$ cat src/rtl/mem_arbiter.sv
// Shares one multicycle memory port between the I-side and D-side miss paths:
// D-priority grant, WORDS-beat block fills and single-word D writes.
module mem_arbiter #(
  parameter int WORDS  = 8,
  parameter int ADDR_W = 16
) (
  input  logic                     clk,
  input  logic                     rst_n,
  input  logic                     i_req,
  input  logic [ADDR_W-1:0]        i_addr,
  input  logic                     d_req,
  input  logic                     d_we,
  input  logic [ADDR_W-1:0]        d_addr,
  input  logic [15:0]              d_wdata,
  input  logic [15:0]              mem_rdata,
  input  logic                     mem_rvalid,
  output logic                     mem_en,
  output logic                     mem_wr,
  output logic [ADDR_W-1:0]        mem_addr,
  output logic [15:0]              mem_wdata,
  output logic [15:0]              fill_data,
  output logic                     i_fill_valid,
  output logic                     d_fill_valid,
  output logic [$clog2(WORDS)-1:0] fill_idx,
  output logic                     i_busy,
  output logic                     d_busy,
  output logic                     i_done,
  output logic                     d_done
);

  localparam int IW = $clog2(WORDS);
  localparam logic [1:0] S_IDLE   = 2'd0;
  localparam logic [1:0] S_IFILL  = 2'd1;
  localparam logic [1:0] S_DFILL  = 2'd2;
  localparam logic [1:0] S_DWRITE = 2'd3;

  logic [1:0]        state_q, state_d;
  logic [ADDR_W-1:0] addr_q, addr_d;
  logic [15:0]       wdata_q, wdata_d;
  logic [IW:0]       iss_q, iss_d;   // top bit marks "all words issued"
  logic [IW-1:0]     ret_q, ret_d;
  logic              i_done_q, i_done_d, d_done_q, d_done_d;
  logic [ADDR_W-1:0] base;

  assign base = addr_q & ~ADDR_W'(2 * WORDS - 1);

  always_comb begin
    state_d      = state_q;
    addr_d       = addr_q;
    wdata_d      = wdata_q;
    iss_d        = iss_q;
    ret_d        = ret_q;
    i_done_d     = 1'b0;
    d_done_d     = 1'b0;
    mem_en       = 1'b0;
    mem_wr       = 1'b0;
    mem_addr     = '0;
    mem_wdata    = '0;
    fill_data    = '0;
    i_fill_valid = 1'b0;
    d_fill_valid = 1'b0;
    fill_idx     = '0;
    unique case (state_q)
      S_IDLE: begin
        iss_d = '0;
        ret_d = '0;
        // The done cycle is a bubble so a still-held request is not re-granted.
        if (!i_done_q && !d_done_q) begin
          if (d_req) begin
            state_d = d_we ? S_DWRITE : S_DFILL;
            addr_d  = d_addr;
            wdata_d = d_wdata;
          end else if (i_req) begin
            state_d = S_IFILL;
            addr_d  = i_addr;
          end
        end
      end
      S_IFILL, S_DFILL: begin
        if (!iss_q[IW]) begin
          mem_en   = 1'b1;
          mem_addr = base + ADDR_W'({iss_q[IW-1:0], 1'b0});
          iss_d    = iss_q + 1'b1;
        end
        if (mem_rvalid) begin
          fill_data    = mem_rdata;
          fill_idx     = ret_q;
          i_fill_valid = (state_q == S_IFILL);
          d_fill_valid = (state_q == S_DFILL);
          ret_d        = ret_q + 1'b1;
          if (ret_q == IW'(WORDS - 1)) begin
            state_d  = S_IDLE;
            iss_d    = '0;
            i_done_d = (state_q == S_IFILL);
            d_done_d = (state_q == S_DFILL);
          end
        end
      end
      S_DWRITE: begin
        mem_en    = 1'b1;
        mem_wr    = 1'b1;
        mem_addr  = addr_q;
        mem_wdata = wdata_q;
        state_d   = S_IDLE;
        d_done_d  = 1'b1;
      end
      default: state_d = S_IDLE;
    endcase
  end

  assign i_busy = (state_q == S_IFILL);
  assign d_busy = (state_q == S_DFILL) || (state_q == S_DWRITE);
  assign i_done = i_done_q;
  assign d_done = d_done_q;

  always_ff @(posedge clk) begin
    if (!rst_n) begin
      state_q  <= S_IDLE;
      addr_q   <= '0;
      wdata_q  <= '0;
      iss_q    <= '0;
      ret_q    <= '0;
      i_done_q <= 1'b0;
      d_done_q <= 1'b0;
    end else begin
      state_q  <= state_d;
      addr_q   <= addr_d;
      wdata_q  <= wdata_d;
      iss_q    <= iss_d;
      ret_q    <= ret_d;
      i_done_q <= i_done_d;
      d_done_q <= d_done_d;
    end
  end

endmodule

$ cat config.mk
export PLATFORM = ihp-sg13g2
export DESIGN_NAME = mem_arbiter
export DESIGN_NICKNAME = d
export VERILOG_FILES = /design/src/rtl/mem_arbiter.sv
export SDC_FILE = /design/constraint.sdc
export NUM_CORES = 1
export LEC_CHECK = 0
export BUFFER_PORTS_ARGS = -buffer_cell sg13g2_buf_2
export CORE_MARGIN = 22
export CORE_UTILIZATION = 44
export DETAILED_ROUTE_END_ITERATION = 16
export GPL_ROUTABILITY_DRIVEN = 0
export PLACE_DENSITY = 0.79
export SYNTH_ARGS = -nofsm -noshare
export SYNTH_HDL_FRONTEND = slang
export SYNTH_SLANG_ARGS = --single-unit
$ cat constraint.sdc
create_clock -name clk -period 1.4 [get_ports clk]
set_clock_uncertainty 0.2 [all_clocks]
set_input_delay 0.14 -clock clk [delete_from_list [all_inputs] [get_ports clk]]
set_output_delay 0.14 -clock clk [all_outputs]
set_load 0.005 [all_outputs]
==> results of run 1 <==
[cell families (layout without fill, tap and decap cells)]
| kind of cell | Yosys count | in the layout | share of synthesized area, % |
|---|---|---|---|
| muxes | 1 | 1 | 0.407 |
| buffers and inverters | 29 | 235 | 4.60 |
| AOI/OAI and AO/OA | 56 | 56 | 11.6 |
| xor gates and xnor gates | 1 | 1 | 0.326 |
| other | 1 | 43 | 0.163 |
| and+or+nand+nor | 180 | 180 | 35.6 |
| DFF | 43 | 43 | 47.3 |
[flip-flops by register name, indices dropped and copies added (netlist names)]
| name | cells |
|---|---|
| addr_q | 16 |
| wdata_q | 16 |
| iss_q | 4 |
| state_q | 2 |
| d_done | 1 |
| ret_q | 3 |
| i_done | 1 |
[cell usage after synthesis (all sizes together), types with 2 or more instances]
master | n | area (um2)
nor2b | 18 | 167
inv | 8 | 43.5
buf | 21 | 161
nand3 | 17 | 154
nand2b | 4 | 36.3
a21oi | 44 | 399
o21ai | 8 | 72.6
nand4 | 2 | 21.8
dfrbpq | 43 | 2110
nor2 | 24 | 174
a22oi | 3 | 32.5
nor4 | 2 | 32.7
and2 | 65 | 590
nor3 | 22 | 200
nand2 | 23 | 171
[power by group through the flow]
| stage | combinational (W) | sequential (W) | clock (W) |
|---|---|---|---|
| 4_1_cts | 0.000609 | 0.00185 | 0.000552 |
| 3_3_place_gp | 0.000504 | 0.00187 | 0 |
| 6_report | 0.000682 | 0.00185 | 0.000538 |
| 3_5_place_dp | 0.000523 | 0.00187 | 0 |
| 2_1_floorplan | 0.000305 | 0.00185 | 0 |
| 5_1_grt | 0.000744 | 0.00186 | 0.000590 |
[worst paths after layout]
| check | start | endpoint | slack, ps | cells past startpoint |
|---|---|---|---|---|
| max | state_q[1] | fill_idx[0] | -1 | 6 |
| min | d_we | state_q[0] | 30 | 4 |
| max reg2reg | state_q[1] | addr_q[4] | 70 | 7 |
| min reg2reg | wdata_q[9] | wdata_q[9] | 100 | 2 |
[what timing repair did]
action | CTS | global route
pin swaps | 1 | 22
endpoints found under the hold margin | 37 | 0
hold buffers | 34 | 0
gates resized for setup | 12 | 23
setup endpoints to repair | 48 | 80
setup buffers | 5 | 4
[critical path: stages, from the launching register on]
cell      delay [ps]
dfrbpq_2         230
nand2b_2         140
a21oi_2          110
buf_2            110
buf_8             80
and2_1            80
buf_2             80
[layout make-up]
class	count	area share [%]
timing repair buffer	213	32.0
multi-input combinational	238	30.7
sequential	43	30.0
tie	43	4.44
clock buffer	9	1.86
inverter	8	0.620
clock inverter	5	0.387
[per-layer routing]
layer	track usage, %	vias to the layer above	share of wire [%]
Metal5	0	-	0
Metal4	0	0	2.3
Metal3	13.4	68	45
Metal2	20.6	1251	53
Metal1	-	1514	-
[metrics by stage]
step                util, %  worst slack (ps)  setup TNS (ps)
finish                 71.3             -1.22           -1.22
global route           71.3             -80.8           -2340
CTS                    69.7             -11.4           -53.1
detailed placement     61.6              30.2               0
global placement       61.5               149               0
floorplan                 -              78.8               0
==> out/qor.txt, run 1 <==
VDD IR-drop max: 5780 uV
Setup crit end kind: output pin
Placed Area: 0.00607 mm2
WS Path Type: register to output pin
placed wire-length estimate: 9.82 mm
placed insts: 502
synthesized area per cell: 14.3 um2
Crit Path Max Fanout: 8
main flop type after synthesis: dfrbpq_1
P_leak: 229 nW
Root Driver: buf_4
worst setup margin: -1.22 ps
WL Metal3: 5.86 mm
routed wl Metal4: 293 um
DR vias: 2833
share of layout cells above drive strength 1: 29.9%
fillers: 474
max-fanout violation count: 0
Num CTS Buffers: 9
Clk pwr share: 17.5%
CTS Buffer Depth: 2
Antenna Nets Post-Route: 0
Core ar.: 0.00986 mm2
Final Hold Viols: 0
worst-margin pin slew: 302 ps
Die Y: 145 um
CP Data Required Time: 1060 ps
Die ar.: 0.0209 mm2
clock sink count: 43
CTS tree: built
#FFs+latches synth: 43
vias in the first global route: 2869
Slew headroom: 88.0%
post-synthesis instance total: 311
area occupied by registers: 0.00211 mm2
drt pass-1 iters: 4
Reg power frac: 60.3%
switching share of power: 20.9%
PortBufs: 128
HP Class: input port to register
unrepaired setup endpoints after global routing: true
sequential fraction of the synthesis area: 47.3%
commonest non-fill, non-tap cell in the layout: buf_2
Comb power frac: 22.2%
net switching power: 0.000641 W
Power Dens Cells: 437 mW/mm2
Post-Syn Area: 0.00446 mm2
number of vias per cell: 5.07
Tcrit/Tclk final: 100%
# setup viols final: 1
Non-Filler Instances: 559
max-cap violations: 0
first-pass GRT wire length: 19.4 mm
Antenna diodes: 0
status: finished with violations
TAP cells: 0
Slew Viols, Final: 0
clock latency on the worst-skew pair: 230 ps
Tot GR Track Use: 8.27%
violated checks: negative setup slack
WL Metal2: 6.83 mm
CTS clk-pin slew, worst paths: 50 ps
per-cell routed wire length: 23.2 um
# rows: 26
Initial Util: 45.2%
commonest non-fill, non-tap cells in the layout: 138 x buf_2, 65 x and2_1, 43 x a21oi_1, 43 x tiehi, 41 x dfrbpq_1
Detailed Route WL: 13.0 mm
area of the multi-input gates: 0.00216 mm2
P_int: 0.00243 W
largest net degree at the start of global routing: 9
minimum clock period: 1400 ps
CP Launch Type: register
Die Width: 145 um
1st-iter DRT viols: 166
Power, Total: 0.00307 W
worst path arrival time: 1060 ps
initial antenna violation count: 0
synth unique cells: 26
Area growth, synth to finish: 57.7%
I/O pin count: 129
Max Freq: 0.714 GHz
Residual DRC: 0
Ys Warns: 1
post-route design area: 0.00703 mm2
htree depth: 3
final net count: 626
Hold Slack: 25.2 ps
GRT Residual Overflow: 0
(Power assumes the default switching activity.)
==> run 2: changes to the inputs <==
--- a/config.mk
+++ b/config.mk
@@ -7,10 +7,11 @@
 export LEC_CHECK = 0
 export BUFFER_PORTS_ARGS = -buffer_cell sg13g2_buf_2
 export CORE_MARGIN = 22
-export CORE_UTILIZATION = 44
+export CORE_UTILIZATION = 45
+export CTS_BUF_LIST = sg13g2_buf_4 sg13g2_buf_8
 export DETAILED_ROUTE_END_ITERATION = 16
 export GPL_ROUTABILITY_DRIVEN = 0
-export PLACE_DENSITY = 0.79
+export PLACE_DENSITY = 0.81
 export SYNTH_ARGS = -nofsm -noshare
 export SYNTH_HDL_FRONTEND = slang
 export SYNTH_SLANG_ARGS = --single-unit
==> run 2 against run 1 <==
The flow still finishes with violations (negative setup slack). Critical path depth stayed put. Combinational power down 0.9%. Clock-buffer cell count is the same. Via count up 1.2%. Die area is 1.5% lower. Worst setup slack got worse by 3.7 ps. Sequential share of layout area decreased by 0.070 points. Wire length decreased by 0.59%. Critical endpoint is now fill_data[4]. Largest cell class unchanged.
==> out/qor.txt, run 2 (synthesis results as in run 1) <==
status: finished with violations
violated checks: negative setup slack
unrepaired setup endpoints after global routing: true
Clk pwr share: 17.3% (-0.2 points)
worst path arrival time: 1060 ps (about the same)
placed wire-length estimate: 9.73 mm (-0.93%)
post-route design area: 0.00705 mm2 (+0.23%)
placed insts: 499 (-0.60%)
commonest non-fill, non-tap cells in the layout: 143 x buf_2, 65 x and2_1, 43 x tiehi
Power Dens Cells: 433 mW/mm2 (-0.88%)
CP Data Required Time: 1060 ps (about the same)
WS Path Type: register to output pin
# setup viols final: 3 (+2)
WL Metal3: 5.61 mm (-4.2%)
Die Width: 144 um (-0.78%)
Max Freq: 0.712 GHz (-0.26%)
utilization after layout: 72.1% (+0.86 points)
DR vias: 2868 (+1.2%)
largest net degree at the start of global routing: 9 (unchanged)
CTS clk-pin slew, worst paths: 40 ps (about the same)
GRT Residual Overflow: 0 (unchanged)
1st-iter DRT viols: 161 (-3.0%)
worst-margin pin slew: 290 ps (-11.8 ps)
commonest non-fill, non-tap cell in the layout: buf_2
P_leak: 220 nW (-3.9%)
# rows: 26 (unchanged)
Slew headroom: 88.4% (+0.47 points)
max-cap violations: 0 (unchanged)
first-pass GRT wire length: 18.6 mm (-4.4%)
Antenna Nets Post-Route: 0 (unchanged)
share of layout cells above drive strength 1: 31.0% (+1.1 points)
I/O pin count: 129 (unchanged)
VDD IR-drop max: 4290 uV (-26%)
per-cell routed wire length: 23.0 um (-1.1%)
Die Y: 144 um (-0.78%)
setup TNS: -7.68 ps (-6.46 ps)
Tcrit/Tclk final: 100% (+0.26 points)
switching share of power: 20.7% (-0.15 points)
Detailed Route WL: 12.9 mm (-0.59%)
Tot GR Track Use: 8.26% (-0.0099 points)
Area growth, synth to finish: 58.1%
Die ar.: 0.0206 mm2 (-1.5%)
Comb power frac: 22.2% (about the same)
Slew Viols, Final: 0 (unchanged)
WL Metal2: 6.93 mm (+1.5%)
number of vias per cell: 5.10 (+0.70%)
Residual DRC: 0 (unchanged)
minimum clock period: 1400 ps (+3.68 ps)
Initial Util: 45.6% (+0.44 points)
drt pass-1 iters: 4 (unchanged)
CTS Buffer Depth: 2 (unchanged)
final net count: 629 (+0.48%)
Antenna diodes: 0 (unchanged)
Non-Filler Instances: 562 (+0.54%)
Root Driver: buf_4
Num CTS Buffers: 9 (unchanged)
TAP cells: 0 (unchanged)
htree depth: 3 (unchanged)
routed wl Metal4: 364 um (+24%)
clock sink count: 43 (unchanged)
PortBufs: 128 (unchanged)
max-fanout violation count: 0 (unchanged)
P_int: 0.00242 W (-0.46%)
Crit Path Max Fanout: 6 (-2)
vias in the first global route: 2749 (-4.2%)
HP Class: input port to register
Reg power frac: 60.6% (+0.3 points)
Placed Area: 0.00607 mm2 (about the same)
CP Launch Type: register
Core ar.: 0.00977 mm2 (-0.96%)
clock latency on the worst-skew pair: 230 ps (about the same)
Final Hold Viols: 0 (unchanged)
initial antenna violation count: 0 (unchanged)
CTS tree: built
net switching power: 0.000632 W (-1.4%)
Regs by FF count: addr_q: 16 flops, wdata_q: 16 flops, iss_q: 4 flops
Setup crit end kind: output pin
worst setup margin: -4.90 ps (-3.68 ps)
-- run 2: cell types whose count changed in the layout (fill, tap and decap cells not counted) --
cell | previous run | this run
buf_2 | 138 | 143
buf_1 | 30 | 33
buf_4 | 13 | 10
dlygate4sd3_1 | 34 | 31
a21oi_1 | 43 | 42
a21oi_2 | 1 | 2
buf_8 | 7 | 8
inv_1 | 13 | 12
inv_2 | 0 | 1
nand2_1 | 22 | 21
nand2_2 | 1 | 2
nor3_1 | 22 | 21
nor3_2 | 0 | 1
-- run 2: worst max-delay path: stages, from the launching register on --
cell	delay, ps
dfrbpq_2	200
buf_8	80
nand2b_2	110
a21oi_2	150
buf_2	130
and2_1	90
buf_2	80
-- run 2: repair_timing --
action | 4_1_cts | 5_1_grt
setup buffers | 6 | 12
hold endpoints to repair | 33 | 0
gates resized for setup | 13 | 26
hold buffers | 31 | 0
endpoints found under the setup margin | 48 | 65
pin swaps | 7 | 23
-- run 2: layout make-up --
cell class	count	area, um2
fill	478	2720
timing repair buffer	216	2250
multi-input combinational	238	2170
sequential	43	2110
tie	43	312
clock buffer	9	131
inverter	8	45.4
clock inverter	5	27.2
-- run 2: power by group through the flow --
stage / sequential [W] / combinational [W] / clock (W)
floorplan: 0.00185 / 0.000305 / 0
global placement: 0.00186 / 0.000513 / 0
detailed placement: 0.00187 / 0.000529 / 0
CTS: 0.00185 / 0.000607 / 0.000544
global route: 0.00185 / 0.000735 / 0.000588
finish: 0.00185 / 0.000676 / 0.000526
-- run 2: stage by stage --
| step | total power, W | worst slack, ps | hold WS (ps) |
|---|---|---|---|
| floorplan | 0.00215 | 78.8 | 25.6 |
| global placement | 0.00238 | 94.8 | 86.0 |
| detailed placement | 0.00240 | 77.6 | 89.9 |
| CTS | 0.00300 | -4.36 | 4.93 |
| global route | 0.00318 | -78.5 | -7.95 |
| finish | 0.00305 | -4.90 | 4.70 |
-- run 2: layer usage --
metal,part of all wire [%],up-vias,track usage [%]
Metal1,-,1521,-
Metal2,54,1280,21.9
Metal3,43,67,12.4
Metal4,2.8,0,0
Metal5,0,-,0
-- run 2: final timing paths --
check,cells past startpoint,from,slack (ps),to
setup / recovery,6,state_q[0],-5,fill_data[4]
hold / removal,4,d_addr[5],5,addr_q[5]
setup reg to reg,8,state_q[0],50,addr_q[10]
hold reg to reg,2,wdata_q[8],100,wdata_q[8]
==> run 3: changes to the inputs <==
--- a/config.mk
+++ b/config.mk
@@ -7,11 +7,11 @@
 export LEC_CHECK = 0
 export BUFFER_PORTS_ARGS = -buffer_cell sg13g2_buf_2
 export CORE_MARGIN = 22
-export CORE_UTILIZATION = 45
+export CORE_UTILIZATION = 33
 export CTS_BUF_LIST = sg13g2_buf_4 sg13g2_buf_8
 export DETAILED_ROUTE_END_ITERATION = 16
 export GPL_ROUTABILITY_DRIVEN = 0
-export PLACE_DENSITY = 0.81
+export PLACE_DENSITY = 0.62
 export SYNTH_ARGS = -nofsm -noshare
 export SYNTH_HDL_FRONTEND = slang
 export SYNTH_SLANG_ARGS = --single-unit
==> run 3 against run 2 <==
The flow still finishes with violations (negative setup slack). Non-clock buffer count is 5 lower. Core utilization is 18 points lower. Cell area is 1.5% higher. Maximum frequency is 0.89% lower. Sequential share of layout area is 0.46 points lower. Via count is 4.0% lower. Combinational power is 4.7% higher. Die area is 25% higher. Clock-buffer cell count stayed put.
==> out/qor.txt, run 3 (synthesis results as in run 1) <==
WS Path Type: register to output pin
DR vias: 2753 (-4.0%)
Slew headroom: 88.2% (-0.21 points)
vias in the first global route: 2872 (+4.5%)
Tot GR Track Use: 6.56% (-1.7 points)
share of layout cells above drive strength 1: 31.2% (+0.28 points)
Slew Viols, Final: 0 (unchanged)
HP Class: input port to register
commonest non-fill, non-tap cell in the layout: buf_2
CP Launch Type: register
Core ar.: 0.0131 mm2 (+34%)
max-fanout violation count: 0 (unchanged)
1st-iter DRT viols: 95 (-41%)
violated checks: negative setup slack
P_leak: 420 nW (+90%)
Placed Area: 0.00611 mm2 (+0.69%)
Comb power frac: 22.9% (+0.7 points)
CP max-delay cell: dfrbpq_2
I/O pin count: 129 (unchanged)
GRT Residual Overflow: 0 (unchanged)
Antenna diodes: 0 (unchanged)
family with the most delay on the worst path: buffers and inverters
unrepaired setup endpoints after global routing: true
worst path arrival time: 1080 ps (+20 ps)
commonest non-fill, non-tap cells in the layout: 140 x buf_2, 65 x and2_1, 43 x tiehi
Die Width: 160 um (+12%)
placed wire-length estimate: 9.83 mm (+1.0%)
Die ar.: 0.0257 mm2 (+25%)
CTS tree: built
dpl ws: 7.91 ps (-69.6 ps)
first-pass GRT wire length: 18.9 mm (+1.9%)
post-route design area: 0.00715 mm2 (+1.5%)
clock latency on the worst-skew pair: 230 ps (about the same)
CTS Buffer Depth: 2 (unchanged)
P_int: 0.00246 W (+1.6%)
Clk pwr share: 17.5% (+0.2 points)
htree depth: 3 (unchanged)
Crit Path Max Fanout: 6 (unchanged)
Tcrit/Tclk final: 101% (+0.90 points)
largest net degree at the start of global routing: 9 (unchanged)
Area growth, synth to finish: 60.5%
VDD IR-drop max: 4070 uV (-5.1%)
Antenna Nets Post-Route: 0 (unchanged)
minimum clock period: 1420 ps (+12.6 ps)
crit path cell chain: buf_8 > nand2b_2 > a21oi_2 > buf_2 > and2_1 > buf_2
CTS clk-pin slew, worst paths: 50 ps (about the same)
drt pass-1 iters: 4 (unchanged)
TAP cells: 0 (unchanged)
Num CTS Buffers: 9 (unchanged)
most used cell, CP: buf_2
final net count: 624 (-0.79%)
CP Data Required Time: 1060 ps (about the same)
Regs by FF count: addr_q: 16 flops, wdata_q: 16 flops, iss_q: 4 flops
Root Driver: buf_4
worst-margin pin slew: 296 ps (+5.32 ps)
Detailed Route WL: 12.5 mm (-3.3%)
Hold Slack: 11.0 ps (+6.33 ps)
clock sink count: 43 (unchanged)
# rows: 30 (+15%)
per-cell routed wire length: 22.4 um (-2.4%)
net switching power: 0.000638 W (+0.99%)
Max Freq: 0.705 GHz (-0.89%)
slowest stage delay, CP: 210 ps (about the same)
Reg power frac: 59.7% (-0.9 points)
number of vias per cell: 4.94 (-3.1%)
fillers: 776 (+62%)
setup TNS: -54.0 ps (-46.3 ps)
Final Hold Viols: 0 (unchanged)
initial antenna violation count: 0 (unchanged)
PortBufs: 128 (unchanged)
Setup crit end kind: output pin
switching share of power: 20.6% (-0.099 points)
Power Dens Cells: 433 mW/mm2 (about the same)
# setup viols final: 4 (+1)
Die Y: 160 um (+12%)
Initial Util: 34.0% (-12 points)
utilization after layout: 54.5% (-18 points)
max-cap violations: 0 (unchanged)
worst setup margin: -17.5 ps (-12.6 ps)
Residual DRC: 0 (unchanged)
status: finished with violations
Worst Path Buf+Inv: 3 (unchanged)
## run 3: changes by cell type in the layout (fill, tap and decap cells not counted)
cell and delta:
buf_1 -9, buf_16 +3, buf_2 -3, dlygate4sd3_1 +3
buf_8 +1, nor3_1 +1, nor3_2 -1
## run 3: worst min-delay path, delay by kind of cell
family | cells | cell delay (ps)
AOI/OAI and AO/OA | 1 | 40
and+or+nand+nor | 3 | 180
buffers and inverters | 1 | 50
## run 3: cell type report
type / instances / area, um2 / area share (%)
clock inverter: 5 / 27.2 / 0.380
multi-input combinational: 238 / 2170 / 30.3
clock buffer: 9 / 131 / 1.83
timing repair buffer: 211 / 2360 / 33.0
inverter: 8 / 45.4 / 0.634
sequential: 43 / 2110 / 29.5
tie: 43 / 312 / 4.36
## run 3: timing repair
item,4_1_cts,5_1_grt
endpoints found under the setup margin,52,76
gates resized for setup,19,18
setup buffers,5,5
hold buffers,34,0
endpoints found under the hold margin,37,0
pin swaps,15,8
## run 3: per-stage QoR
step / power, W / std cells
after floorplan: 0.00215 / 353
final: 0.00309 / 557
after detailed placement: 0.00241 / 499
after global placement: 0.00240 / 499
after CTS: 0.00308 / 552
after global routing: 0.00324 / 557
## run 3: worst paths after layout
kind | cells after the start | slack (ps) | from | endpoint
max | 6 | -20 | state_q[0] | fill_data[0]
min | 5 | 10 | i_addr[14] | addr_q[14]
max reg2reg | 7 | 140 | state_q[0] | addr_q[2]
min reg2reg | 2 | 100 | wdata_q[3] | wdata_q[3]
## run 3: power by group through the flow
stage	Sequential (W)	Clock, W	Combinational, W
after floorplan	0.00185	0	0.000305
after global placement	0.00187	0	0.000538
after detailed placement	0.00187	0	0.000543
after CTS	0.00185	0.000569	0.000668
after global routing	0.00185	0.000610	0.000778
final	0.00185	0.000541	0.000708
## run 3: layer usage
layer,track usage (%),vias to the layer above,wire length [um]
Metal1,-,1517,-
Metal2,15.1,1190,6300
Metal3,11.5,46,6030
Metal4,0,0,168
Metal5,0,-,0
